<file path="config.mk">
export PLATFORM = ihp-sg13g2
export DESIGN_NAME = bram_arbiter2
export DESIGN_NICKNAME = d
export VERILOG_FILES = /design/src/rtl/bram_arbiter2.sv
export SDC_FILE = /design/constraint.sdc
export NUM_CORES = 1
export LEC_CHECK = 0
export BUFFER_PORTS_ARGS = -buffer_cell sg13g2_buf_2
export CAP_MARGIN = 20
export CELL_PAD_IN_SITES_DETAIL_PLACEMENT = 1
export CELL_PAD_IN_SITES_GLOBAL_PLACEMENT = 1
export CORE_MARGIN = 20
export CORE_UTILIZATION = 21
export DETAILED_ROUTE_END_ITERATION = 16
export GPL_TIMING_DRIVEN = 1
export MAX_ROUTING_LAYER = Metal4
export PLACE_DENSITY_LB_ADDON = 0.1
export SLEW_MARGIN = 20
export SYNTH_ARGS = -nofsm -noshare
export SYNTH_HDL_FRONTEND = slang
export SYNTH_SLANG_ARGS = --single-unit
</file>
<file path="constraint.sdc">
create_clock -name clock -period 2.5 [get_ports clock]
set_input_delay 0.25 -clock clock [delete_from_list [all_inputs] [get_ports clock]]
set_output_delay 0.25 -clock clock [all_outputs]
set_load 0.01 [all_outputs]
</file>
<file path="src/rtl/bram_arbiter2.sv">
// -----------------------------------------------------------------------------
// bram_arbiter2
// Shares one single-port-per-direction block RAM (separate read/write address,
// byte write mask, one-cycle registered read) between two requesters A and B.
// At most one access is granted per cycle. Under contention the grant
// alternates between the two sides. Read data comes back one cycle after the
// grant and is tagged to the side that issued the read.
//
// Ports
//   clock, reset        system clock, synchronous active-high reset
//   a_req / b_req       access request (held with its payload until granted)
//   a_we  / b_we        1 = write, 0 = read
//   a_addr / b_addr     word address
//   a_wdata / b_wdata   write data
//   a_wmask / b_wmask   byte-lane write enables
//   a_gnt / b_gnt       request accepted this cycle (combinational)
//   a_rvalid / b_rvalid read data for that side is on rdata_out this cycle
//   rdata_out           shared read data, zero when neither rvalid is set
//   ram_raddr, ram_waddr, ram_wdata, ram_wmask, ram_wren  RAM drive
//   ram_rdata           RAM read data, valid one cycle after ram_raddr
// -----------------------------------------------------------------------------
module bram_arbiter2 #(
    parameter int ADDR_WIDTH = 8,
    parameter int DATA_WIDTH = 32,
    parameter int MASK_WIDTH = 4
) (
    input  logic                  clock,
    input  logic                  reset,

    input  logic                  a_req,
    input  logic                  a_we,
    input  logic [ADDR_WIDTH-1:0] a_addr,
    input  logic [DATA_WIDTH-1:0] a_wdata,
    input  logic [MASK_WIDTH-1:0] a_wmask,
    output logic                  a_gnt,
    output logic                  a_rvalid,

    input  logic                  b_req,
    input  logic                  b_we,
    input  logic [ADDR_WIDTH-1:0] b_addr,
    input  logic [DATA_WIDTH-1:0] b_wdata,
    input  logic [MASK_WIDTH-1:0] b_wmask,
    output logic                  b_gnt,
    output logic                  b_rvalid,

    output logic [DATA_WIDTH-1:0] rdata_out,

    output logic [ADDR_WIDTH-1:0] ram_raddr,
    output logic [ADDR_WIDTH-1:0] ram_waddr,
    output logic [DATA_WIDTH-1:0] ram_wdata,
    output logic [MASK_WIDTH-1:0] ram_wmask,
    output logic                  ram_wren,
    input  logic [DATA_WIDTH-1:0] ram_rdata
);

    // Index 0 is requester A, index 1 is requester B.
    logic [1:0] req;
    logic [1:0] req_other;
    logic [1:0] we;
    logic [1:0] gnt;
    logic [1:0] rvalid;

    // prio: side that wins when both request (0 = A, 1 = B).
    logic prio_reg;
    logic prio_next;
    // Outstanding read issued last cycle and which side issued it.
    logic rd_pend_reg;
    logic rd_pend_next;
    logic rd_src_reg;
    logic rd_src_next;

    // Payload of the granted side.
    logic                  sel_we;
    logic [ADDR_WIDTH-1:0] sel_addr;
    logic [DATA_WIDTH-1:0] sel_wdata;
    logic [MASK_WIDTH-1:0] sel_wmask;

    assign req       = {b_req, a_req};
    assign req_other = {a_req, b_req};
    assign we        = {b_we, a_we};

    genvar gi;
    generate
        for (gi = 0; gi < 2; gi++) begin : g_side
            localparam logic SIDE = (gi == 1);
            // A side wins if it is alone, or if both request and prio names it.
            assign gnt[gi]    = !reset && req[gi] && (!req_other[gi] || (prio_reg == SIDE));
            // Responses still in flight when reset arrives are suppressed here;
            // the tag itself is cleared at the reset edge.
            assign rvalid[gi] = !reset && rd_pend_reg && (rd_src_reg == SIDE);
        end
    endgenerate

    assign a_gnt    = gnt[0];
    assign b_gnt    = gnt[1];
    assign a_rvalid = rvalid[0];
    assign b_rvalid = rvalid[1];

    assign rdata_out = (|rvalid) ? ram_rdata : '0;

    // Payload mux: B's fields only when B holds the grant.
    always_comb begin
        sel_we    = a_we;
        sel_addr  = a_addr;
        sel_wdata = a_wdata;
        sel_wmask = a_wmask;
        if (gnt[1]) begin
            sel_we    = b_we;
            sel_addr  = b_addr;
            sel_wdata = b_wdata;
            sel_wmask = b_wmask;
        end
    end

    // RAM drive in the grant cycle; everything idles at zero otherwise.
    always_comb begin
        ram_raddr = '0;
        ram_waddr = '0;
        ram_wdata = '0;
        ram_wmask = '0;
        ram_wren  = 1'b0;
        if (|gnt) begin
            if (sel_we) begin
                ram_waddr = sel_addr;
                ram_wdata = sel_wdata;
                ram_wmask = sel_wmask;
                ram_wren  = 1'b1;
            end else begin
                ram_raddr = sel_addr;
            end
        end
    end

    always_comb begin
        prio_next = prio_reg;
        // After any grant the other side gets priority next time.
        if (gnt[0]) begin
            prio_next = 1'b1;
        end else if (gnt[1]) begin
            prio_next = 1'b0;
        end
        rd_pend_next = |(gnt & ~we);
        rd_src_next  = gnt[1];
    end

    always_ff @(posedge clock) begin
        if (reset) begin
            prio_reg    <= 1'b0;
            rd_pend_reg <= 1'b0;
            rd_src_reg  <= 1'b0;
        end else begin
            prio_reg    <= prio_next;
            rd_pend_reg <= rd_pend_next;
            rd_src_reg  <= rd_src_next;
        end
    end

endmodule
</file>
# [Yosys cells after proc, flatten, opt, wreduce, memory -nomap -nowiden]
# Cells that the tools add are included.
# W data, S select, Z words.
[classes] muxes=17 n_bitwise=4 n_reduce_logical=16
[ops] operator="$mux W32" n=4
[ops] operator="$mux W8" n=5
[ops] operator="$mux W4" n=3
[ops] operator="$logic_and A1 B1 Y1" n=7
[ops] operator="$reduce_or A2 Y1" n=3
[ops] operator="$mux W1" n=5
[ops] operator="$logic_not A1 Y1" n=3
[ops] operator="$and A2 B2 Y2" n=1
[ops] operator="$logic_or A1 B1 Y1" n=2
[ops] operator="$not A1 Y1" n=2
[ops] operator="$not A2 Y2" n=1
[ops] operator="$reduce_bool A2 Y1" n=1
[totals] regBits=3 in_bits=126

# [Depth between registers and ports, before layout]
# Gate-level depths: netlist (run 1).
[depth] word_depth=6 mapped_depth=6

# [Least setup slack after synthesis (run 1)]
# Ideal clock, no wire load.
[synth_path] path_type="input port to output port" startpoint="input port a_req" endpoint="output port ram_wdata[10]" arrival_ns=0.818 slack_ns=1.432 cell_stages=5 path_buffers=2 path_cell_list="nor2b_1 > buf_2 > buf_1 > o21ai_1 > a22oi_1"
[synth_between] elab_chain_cells=6 word_cells_on_any_way=10 cone_classes="mux (4); reduce/logical (6)"
[synth_rtl] item="start, declared" line="30" source="input logic a_req,"
[synth_rtl] item="$logic_not A1 Y1" line="87" source="assign gnt[gi] = !reset && req[gi] && (!req_other[gi] || (prio_reg == SIDE));"
[synth_rtl] item="$logic_or A1 B1 Y1" line="87"
[synth_rtl] item="$logic_and A1 B1 Y1" line="87"
[synth_rtl] item="$mux W32 / $mux W1 (equally long branches)" line="107" source="if (gnt[1]) begin"
[synth_rtl] item="$mux W32" line="123" source="if (sel_we) begin"
[synth_rtl] item="$mux W32 (*)" line="122" source="if (|gnt) begin"
[synth_rtl] item="end, declared" line="50" source="output logic [DATA_WIDTH-1:0] ram_wdata,"
# Every way passes the cells marked *; elsewhere a longest branch is shown, timed or not.

# [Worst setup path in the final report (run 1)]
[layout_path] startpoint="register prio_reg" endpoint="output port ram_wdata[15]"
[layout_between] elab_chain_cells=5 word_cells_on_any_way=10 cone_classes="mux (4); bitwise (1); reduce/logical (5)"
[layout_rtl] item="start, declared" line="64" source="logic prio_reg;"
[layout_rtl] item="start signal, assigned" line="152" source="prio_reg <= prio_next;"
[layout_rtl] item="$logic_or A1 B1 Y1 / $not A1 Y1 (equally long branches)" line="87"
[layout_rtl] item="$logic_and A1 B1 Y1 / $logic_or A1 B1 Y1 (equally long branches)" line="87"
[layout_rtl] item="$mux W32 (tied with other cells)" line="107"
[layout_rtl] item="$mux W32 / $reduce_or A2 Y1 (equally long branches)" line="123, 122"
[layout_rtl] item="$mux W32 (*)" line="122"
# Marks and branches as above.

==> impl_metrics.csv, run 1 <==
group,metric,value,unit
floorplan,core_area,0.0107,sq mm
routing,drt-pass1-iter-count,4,
worst_hold_path,min_path_type,"in -> reg",
pwr,static-leakage-power,374,nW
sta,final_setup_vio_count,0,
synthesis,netlist_area,0.00232,sq mm
floorplan,num_tap_cells,0,
outcome,outcome,"complete, no violations",
clock_network,cts_tree,"built",
pwr,p_sw_frac,0.386,
pwr,psw,0.141,mW
sta,rsz0062_at_grt,"false",
global_routing,grt_first_pass_wirelength,20.7,mm
critical_path,worst_setup_path_startpoint,"prio_reg",
pwr,p_seq_frac,0.190,
sta,final.period_utilization,0.694,
routing,ant_nets,0,
synthesis,seq_area_frac_synth,0.0635,
pwr,max-vdd-ir-drop,1630,uV
critical_path,reg2reg_from,"prio_reg",
global_routing,maximum_number_of_pins_on_one_net_before_global_route_repair,9,
clock_network,insertion_delay,0.16,ns
floorplan,io_pins,215,
global_routing,global_routing_usage_summed_across_all_routing_layers,0.123,
pwr,p_clk_frac,0.173,
sta,slew-limit-headroom,0.840,
clock_network,postCtsResizedCells,0,
floorplan,chipWidth,145,um
final_layout,diode_count,0,
routing,detail_route.vias_per_cell,5.51,
clock_network,cts.sinks,3,
synthesis,synthesis.area_per_instance,9.90,sq um
global_routing,gr-total-overflow,0,
sta,drv_fanout,0,
synthesis,post-synth-top-area-cell,"sg13g2_a22oi_1",
clock_network,clock_path_buffers,2,
global_routing,grt_antenna_before_repair,0,
critical_path,critical_path_peak_fanout,8,
final_layout,finish.net_count,588,
placed_design,io_buffers,214,
routing,wl_per_cell,31.0,um
synthesis,ys_ff_latch,3,
sta,timing.clock.skew,0.00386,ns
clock_network,post_cts.repair.setup_buffers,0,
clock_network,cts.htree.levels,1,
pwr,power.share.combinational,0.637,
final_layout,layout_common_cells,"sg13g2_buf_2, sg13g2_a22oi_1, sg13g2_nand3_1",
final_layout,post-route-util,0.404,
placed_design,dp_hpwl,12.8,mm
final_layout,filler_cell_count,912,
global_routing,grt_pass1_vias,2656,
synthesis,number_of_warning_messages_in_the_yosys_log,1,
synthesis,synth.top_cell.area_share,0.244,
critical_path,worstPathArrival,1.49,ns
final_layout,proportion_of_layout_cells_with_a_drive_suffix_above_1,0.471,
sta,achievable-frequency,0.576,GHz
routing,total_number_of_vias,2538,
synthesis,synth_cells,234,
critical_path,path_class,"reg -> out",
critical_path,cp.required,2.25,ns
synthesis,synthTopCellsByArea,"sg13g2_a22oi_1, sg13g2_nand3_1, sg13g2_o21ai_1",
sta,worst_pin_slew,0.400,ns
sta,slew_violations,0,
clock_network,cts.reportedPaths.clkPinSlew,0.03,ns
clock_network,ctsRootBufferMaster,"sg13g2_buf_4",
placed_design,gp_congestion,0.771,
clock_network,cts_hold_fix_bufs,0,
clock_network,cts_buffers,3,
synthesis,synth_cell_type_count,16,
final_layout,syn_to_final_growth,86.2,%
sta,totalNegativeSetupSlack,0,ns
floorplan,floorplan.die.height,145,um
floorplan,die_outline_area,0.0210,sq mm
routing,route.detailed.drc,0,
run,cap_violations,0,
pwr,power_density,84.8,mW/mm^2
pwr,internal_power,0.224,mW
floorplan,start_util,0.217,
routing,drt_initial_violations,184,
sta,finalWorstPathRequiredPeriod,1.74,ns
floorplan,rows,27,
worst_hold_path,hp-start,"reset",
final_layout,mostFrequentLayoutCell,"sg13g2_buf_2",
critical_path,endpoint_kind,"output port",
sta,number_of_endpoints_with_negative_hold_slack_in_the_final_report,0,
synthesis,synth-main-ff-cell,"sg13g2_dfrbpq_1",
critical_path,critical_path.startpoint_type,"flip-flop",
routing,drt-total-wl,14.3,mm
-- per-stage QoR --
step	worst slack [ns]	instances	hold WS [ns]	power [mW]	cell area, sq um
6_report	0.765	461	0.260	0.366	4310
5_1_grt	0.612	461	0.273	0.392	4310
4_1_cts	0.731	461	0.262	0.367	4310
3_5_place_dp	0.759	457	0.360	0.303	4270
3_3_place_gp	0.772	457	0.353	0.300	4270
2_1_floorplan	1.43	236	0.306	0.172	2330
-- Yosys cell counts (2+ instances only) --
library cell,instances
sg13g2_a22oi_1,52
sg13g2_nand3_1,46
sg13g2_o21ai_1,45
sg13g2_and2_1,33
sg13g2_buf_1,19
sg13g2_buf_2,12
sg13g2_buf_4,5
sg13g2_nor2_1,5
sg13g2_nor2b_1,4
sg13g2_dfrbpq_1,3
sg13g2_nand2_1,3
sg13g2_nand2b_1,2
sg13g2_nand4_1,2
-- power groups by stage --
stage          combinational, mW  clock, mW  sequential, mW
5_1_grt                    0.255     0.0670          0.0698
4_1_cts                    0.234     0.0632          0.0696
2_1_floorplan              0.103          0          0.0697
3_5_place_dp               0.233          0          0.0701
3_3_place_gp               0.230          0          0.0700
6_report                   0.233     0.0632          0.0696
-- routing by layer --
layer / global-route usage / wire length, um / share of wire / up-vias
Metal3: 0.125 / 5850 / 0.41 / 26
Metal2: 0.245 / 8350 / 0.58 / 1190
Metal1: - / - / - / 1322
Metal5: - / 0 / 0 / -
Metal4: 0 / 111 / 0.0078 / 0
-- area by class of cell --
cell class,count,area [sq um],area share
clock inverters,1,5.44,0.00126
clock buffers,3,43.5,0.0101
repair buffers,257,2250,0.522
multi-input cells,193,1840,0.426
tie cells,3,21.8,0.00505
inverters,1,5.44,0.00126
flip-flops and latches,3,147,0.0341
-- final timing paths --
kind	slack (ns)	endpoint	cells past startpoint
worst max-delay path	0.76	ram_wdata[15]	6
worst min register to register	0.37	prio_reg	2
worst min-delay path	0.26	prio_reg	2
worst max register to register	1.39	rd_pend_reg	5
-- kinds of logic (layout without fill, tap and decap cells) --
family / count (synthesis) / count (layout) / synth area share
AOI/OAI and AO/OA: 97 / 97 / 0.420
and+or+nand+nor: 96 / 96 / 0.373
buffers and inverters: 37 / 262 / 0.140
DFF: 3 / 3 / 0.0635
other: 1 / 3 / 0.00314
-- critical path, cell delays in order, from the launching register on --
cell	delay [ns]
sg13g2_dfrbpq_1	0.21
sg13g2_nand2b_1	0.14
sg13g2_nand4_1	0.34
sg13g2_buf_1	0.22
sg13g2_buf_1	0.17
sg13g2_a22oi_1	0.12
sg13g2_buf_2	0.12
Power figures use the tool's default switching activity.
==> run 2, diff against run 1 <==
ABC_AREA = 1   (was not set)
CORE_UTILIZATION = 20   (was 21)
clock period = 1.4 ns   (was 2.5 ns; I/O delays follow)
==> impl_metrics.csv, run 2 <==
group,metric,value,unit
sta,final.period_utilization,0.916,
synthesis,synth-main-ff-cell,"sg13g2_dfrbpq_1",
final_layout,filler_cell_count,1126,
placed_design,gp_congestion,0.731,
final_layout,multiInputGateArea,0.00210,sq mm
routing,wl_per_cell,26.9,um
synthesis,synthesis.area_per_instance,10.1,sq um
sta,timing.final.ws_setup,0.117,ns
synthesis,number_of_warning_messages_in_the_yosys_log,1,
synthesis,xor_xnor_share_of_the_synthesized_area,0,
clock_network,ctsRootBufferMaster,"sg13g2_buf_4",
routing,total_number_of_vias,2350,
placed_design,dp_hpwl,12.4,mm
global_routing,maximum_number_of_pins_on_one_net_before_global_route_repair,9,
pwr,power_density,160,mW/mm^2
synthesis,synthTopCellsByArea,"sg13g2_nand2_1, sg13g2_nor2b_2, sg13g2_nand3_1",
final_layout,syn_to_final_growth,72.8,%
synthesis,muxShareOfSynthArea,0,
clock_network,insertion_delay,0.15,ns
sta,final_setup_vio_count,0,
routing,drt-pass1-iter-count,4,
clock_network,post_cts.repair.setup_buffers,0,
final_layout,diode_count,0,
synthesis,synth.cells.most_frequent,"sg13g2_nand2_1, sg13g2_nand3_1, sg13g2_nor2b_1",
clock_network,clock_path_buffers,2,
pwr,static-leakage-power,507,nW
final_layout,layout_common_cells,"sg13g2_buf_2, sg13g2_nand2_1, sg13g2_nand3_1",
sta,number_of_endpoints_with_negative_hold_slack_in_the_final_report,0,
synthesis,post-synth-top-area-cell,"sg13g2_nand2_1",
global_routing,gr-total-overflow,0,
sta,worst_pin_slew,0.181,ns
global_routing,grt_first_pass_wirelength,19.4,mm
critical_path,endpoint_kind,"output port",
final_layout,mostFrequentLayoutCell,"sg13g2_buf_2",
global_routing,grt_antenna_before_repair,0,
sta,timing.clock.skew,0.0000440,ns
synthesis,synth_comb_area_leader,"simple AND/OR/NAND/NOR gates",
sta,rsz0062_at_grt,"false",
critical_path,worst_path_most_repeated_cell,"sg13g2_buf_2",
floorplan,io_pins,215,
synthesis,synth_simple_gate_area_share,0.758,
placed_design,pre_cts_slack,0.190,ns
placed_design,placed_cell_area,0.00467,sq mm
sta,slew_violations,0,
critical_path,delay_of_the_slowest_critical_path_stage,0.19,ns
global_routing,grt_pass1_vias,2705,
pwr,post-layout-total-power,0.755,mW
clock_network,cts.reportedPaths.clkPinSlew,0.03,ns
critical_path,cp_num_buf_inv,4,
clock_network,cts_hold_fix_bufs,0,
critical_path,cp.required,1.26,ns
critical_path,timing.critical_path.slowest_stage_cell,"sg13g2_dfrbpq_1",
worst_hold_path,min_path_type,"in -> reg",
critical_path,critical_path.cell_chain,"inv_1, nand2_2, buf_1, buf_2, nand3_1, nand2_1, nor2b_2, buf_2",
floorplan,start_util,0.207,
floorplan,floorplan.die.height,157,um
final_layout,final-instance-count-excl-fill,509,
clock_network,postCtsResizedCells,0,
critical_path,critical_path_peak_fanout,8,
synthesis,synth_cells,270,
placed_design,io_buffers,214,
synthesis,synth_cell_type_count,18,
synthesis,seq_area_frac_synth,0.0538,
routing,detail_route.vias_per_cell,4.62,
critical_path,critical_path.startpoint_type,"flip-flop",
critical_path,path_class,"reg -> out",
final_layout,proportion_of_layout_cells_with_a_drive_suffix_above_1,0.548,
synthesis,netlist_area,0.00273,sq mm
routing,drt-total-wl,13.7,mm
routing,ant_nets,0,
sta,finalWorstPathRequiredPeriod,1.28,ns
routing,drt_initial_violations,70,
sta,totalNegativeSetupSlack,0,ns
placed_design,post-place-cells,505,
floorplan,num_tap_cells,0,
sta,achievable-frequency,0.779,GHz
floorplan,chipWidth,157,um
final_layout,finish.net_count,636,
final_layout,layout.area.seq,147,sq um
global_routing,global_routing_usage_summed_across_all_routing_layers,0.0995,
sta,slew-limit-headroom,0.928,
outcome,outcome,"complete, no violations",
final_layout,design_area,0.00472,sq mm
critical_path,worstPathArrival,1.14,ns
floorplan,die_outline_area,0.0246,sq mm
critical_path,cpLargestDelayFamily,"buffers and inverters",
run,cap_violations,0,
clock_network,cts_tree,"built",
clock_network,cts.sinks,3,
synthesis,ys_ff_latch,3,
clock_network,cts_buffers,3,
pwr,max-vdd-ir-drop,1340,uV
synthesis,area_fraction_in_compound_gates_after_synthesis,0.00996,
synthesis,synth.top_cell.area_share,0.244,
floorplan,core_area,0.0132,sq mm
sta,drv_fanout,0,
synthesis,synth.most_common_cell,"sg13g2_nand2_1",
clock_network,cts.htree.levels,1,
floorplan,rows,30,
routing,route.detailed.drc,0,
[run 2: layer usage]
layer   global-route usage  wire length, um  share of wire
Metal5                   -                0              0
Metal2               0.190             7870           0.58
Metal3               0.107             5800           0.42
Metal4                   0               11        0.00080
[run 2: cells by family after synthesis]
kind of cell | after synthesis
AOI/OAI and AO/OA | 3
buffers and inverters | 33
DFF | 3
other | 1
and+or+nand+nor | 230
[run 2: area by class of cell]
cell class / count / share of cell area
inverter: 9 / 0.0115
tie: 3 / 0.00461
timing repair buffer: 257 / 0.498
clock buffer: 3 / 0.00922
sequential: 3 / 0.0311
multi-input combinational: 233 / 0.444
clock inverter: 1 / 0.00115
[run 2: worst paths after layout]
check	slack (ns)	start	depth (start not counted)	endpoint
setup / recovery	0.12	prio_reg	8	ram_waddr[6]
hold reg to reg	0.32	prio_reg	2	prio_reg
setup reg to reg	0.49	prio_reg	7	rd_pend_reg
hold / removal	0.13	reset	2	prio_reg
[run 2: worst register-to-register path: cells and delay by family (launching register included)]
family,cells,stage delay (ns)
flops,1,0.18
simple gates,3,0.26
buf+inv,4,0.34
[run 2: report_power, final]
group,switching [mW],internal [mW]
Sequential,0.00148,0.122
Clock,0.0305,0.0798
Combinational,0.218,0.303
[run 2: through the flow]
stage / hold slack, ns / utilization
3_5_place_dp: 0.296 / 0.353
6_report: 0.132 / 0.357
3_3_place_gp: 0.291 / 0.352
5_1_grt: 0.143 / 0.357
4_1_cts: 0.134 / 0.357
2_1_floorplan: 0.193 / -
==> run 3, diff against run 2 <==
CTS_BUF_LIST = sg13g2_buf_16   (was not set)
==> impl_metrics.csv, run 3 (synthesized netlist as in run 2, its figures left out) <==
group,metric,value,unit
floorplan,start_util,0.207,
placed_design,dp_hpwl,12.4,mm
outcome,outcome,"complete, no violations",
placed_design,placed_cell_area,0.00467,sq mm
global_routing,gr-total-overflow,0,
placed_design,io_buffers,214,
routing,highest_layer,"Metal4",
placed_design,pre_cts_slack,0.190,ns
final_layout,design_area,0.00482,sq mm
clock_network,cts_tree,"built",
global_routing,maximum_number_of_pins_on_one_net_before_global_route_repair,9,
clock_network,cts_hold_fix_bufs,0,
routing,wl_per_cell,27.0,um
pwr,static-leakage-power,504,nW
sta,finalWorstPathRequiredPeriod,1.24,ns
critical_path,critical_path.startpoint_type,"flip-flop",
pwr,p_sw_frac,0.273,
critical_path,critical_path_peak_fanout,8,
final_layout,proportion_of_layout_cells_with_a_drive_suffix_above_1,0.548,
floorplan,rows,30,
run,cap_violations,0,
clock_network,cts.sinks,3,
sta,timing.final.ws_setup,0.160,ns
routing,metal2Wirelength,7.91,mm
global_routing,grt_first_pass_wirelength,19.5,mm
final_layout,mostFrequentLayoutCell,"sg13g2_buf_2",
routing,drt-pass1-iter-count,4,
sta,worst_pin_slew,0.181,ns
pwr,power.share.combinational,0.513,
floorplan,floorplan.die.height,157,um
routing,total_number_of_vias,2351,
sta,final_setup_vio_count,0,
clock_network,clock_path_buffers,2,
worst_hold_path,min_path_type,"in -> reg",
floorplan,chipWidth,157,um
critical_path,reg2reg_setup_slack,0.50,ns
routing,drt-total-wl,13.7,mm
floorplan,die_outline_area,0.0246,sq mm
critical_path,endpoint_kind,"output port",
clock_network,cts.reportedPaths.clkPinSlew,0.02,ns
final_layout,syn_to_final_growth,76.2,%
final_layout,finish.net_count,636,
final_layout,layout_common_cells,"sg13g2_buf_2, sg13g2_nand2_1, sg13g2_nand3_1",
sta,timing.clock.skew,0.0000640,ns
pwr,power_density,211,mW/mm^2
global_routing,global_routing_usage_summed_across_all_routing_layers,0.0999,
final_layout,multiInputGateArea,0.00210,sq mm
pwr,internal_power,0.738,mW
clock_network,cts_buffers,3,
critical_path,cp.required,1.26,ns
placed_design,gp_congestion,0.731,
final_layout,filler_cell_count,1115,
routing,detail_route.vias_per_cell,4.62,
critical_path,path_class,"reg -> out",
floorplan,io_pins,215,
routing,drt_initial_violations,68,
sta,totalNegativeSetupSlack,0,ns
critical_path,worstPathArrival,1.10,ns
pwr,max-vdd-ir-drop,2310,uV
routing,ant_nets,0,
final_layout,layout.area.seq,147,sq um
sta,achievable-frequency,0.806,GHz
clock_network,ctsRootBufferMaster,"sg13g2_buf_16",
pwr,p_seq_frac,0.122,
clock_network,insertion_delay,0.12,ns
sta,number_of_endpoints_with_negative_hold_slack_in_the_final_report,0,
sta,slew_violations,0,
sta,final.period_utilization,0.886,
global_routing,grt_antenna_before_repair,0,
clock_network,cts.htree.levels,1,
pwr,p_clk_frac,0.365,
pwr,psw,0.278,mW
sta,drv_fanout,0,
final_layout,post-route-util,0.364,
routing,route.detailed.drc,0,
final_layout,diode_count,0,
sta,slew-limit-headroom,0.928,
sta,rsz0062_at_grt,"false",
floorplan,core_area,0.0132,sq mm
routing,metal4WireLength,7,um
global_routing,grt_pass1_vias,2710,
floorplan,num_tap_cells,0,
routing,metal3_length,5.83,mm
[run 3: cell types whose count changed in the layout (fill, tap and decap cells not counted)]
cell	change
sg13g2_buf_4	-3
sg13g2_buf_16	+3
[run 3: power groups by stage]
stage | logic [mW] | registers [mW] | clock network (mW)
2_1_floorplan | 0.305 | 0.124 | 0
3_3_place_gp | 0.517 | 0.124 | 0
3_5_place_dp | 0.526 | 0.124 | 0
4_1_cts | 0.527 | 0.124 | 0.375
5_1_grt | 0.570 | 0.124 | 0.380
6_report | 0.522 | 0.124 | 0.371
[run 3: cell type report]
class	count	area share
Sequential cell	3	0.0305
Multi-Input combinational cell	233	0.436
Clock buffer	3	0.0283
Clock inverter	1	0.00113
Tie cell	3	0.00452
Timing Repair Buffer	257	0.489
Inverter	9	0.0113
[run 3: critical path, stage by stage (launching register included)]
cell and delay, ns:
sg13g2_dfrbpq_1 0.19, sg13g2_inv_1 0.04, sg13g2_nand2_2 0.06, sg13g2_buf_1 0.17, sg13g2_buf_2 0.16, sg13g2_nand3_1 0.10
sg13g2_nand2_1 0.07, sg13g2_nor2b_2 0.11, sg13g2_buf_2 0.09
[run 3: metrics by stage]
step	std cells	hold slack (ns)	power [mW]
after detailed placement	505	0.296	0.650
after floorplan	272	0.193	0.429
after global routing	509	0.187	1.07
final	509	0.174	1.02
after global placement	504	0.291	0.641
after CTS	509	0.174	1.03
[run 3: repair_timing]
action | 4_1_cts | 5_1_grt
setup buffers | 0 | 0
endpoints found under the hold margin | 0 | 0
setup endpoints to repair | 0 | 19
gates resized for setup | 0 | 4
[run 3: final timing paths]
check / from / endpoint / cells past startpoint
setup / recovery: prio_reg / ram_waddr[6] / 8
hold / removal: reset / prio_reg / 2
setup reg to reg: prio_reg / rd_pend_reg / 7
hold reg to reg: prio_reg / prio_reg / 2
[run 3: per-layer routing]
layer	global-route usage	up-vias
Metal4	0	0
Metal5	-	-
Metal3	0.107	2
Metal1	-	1308
Metal2	0.190	1041
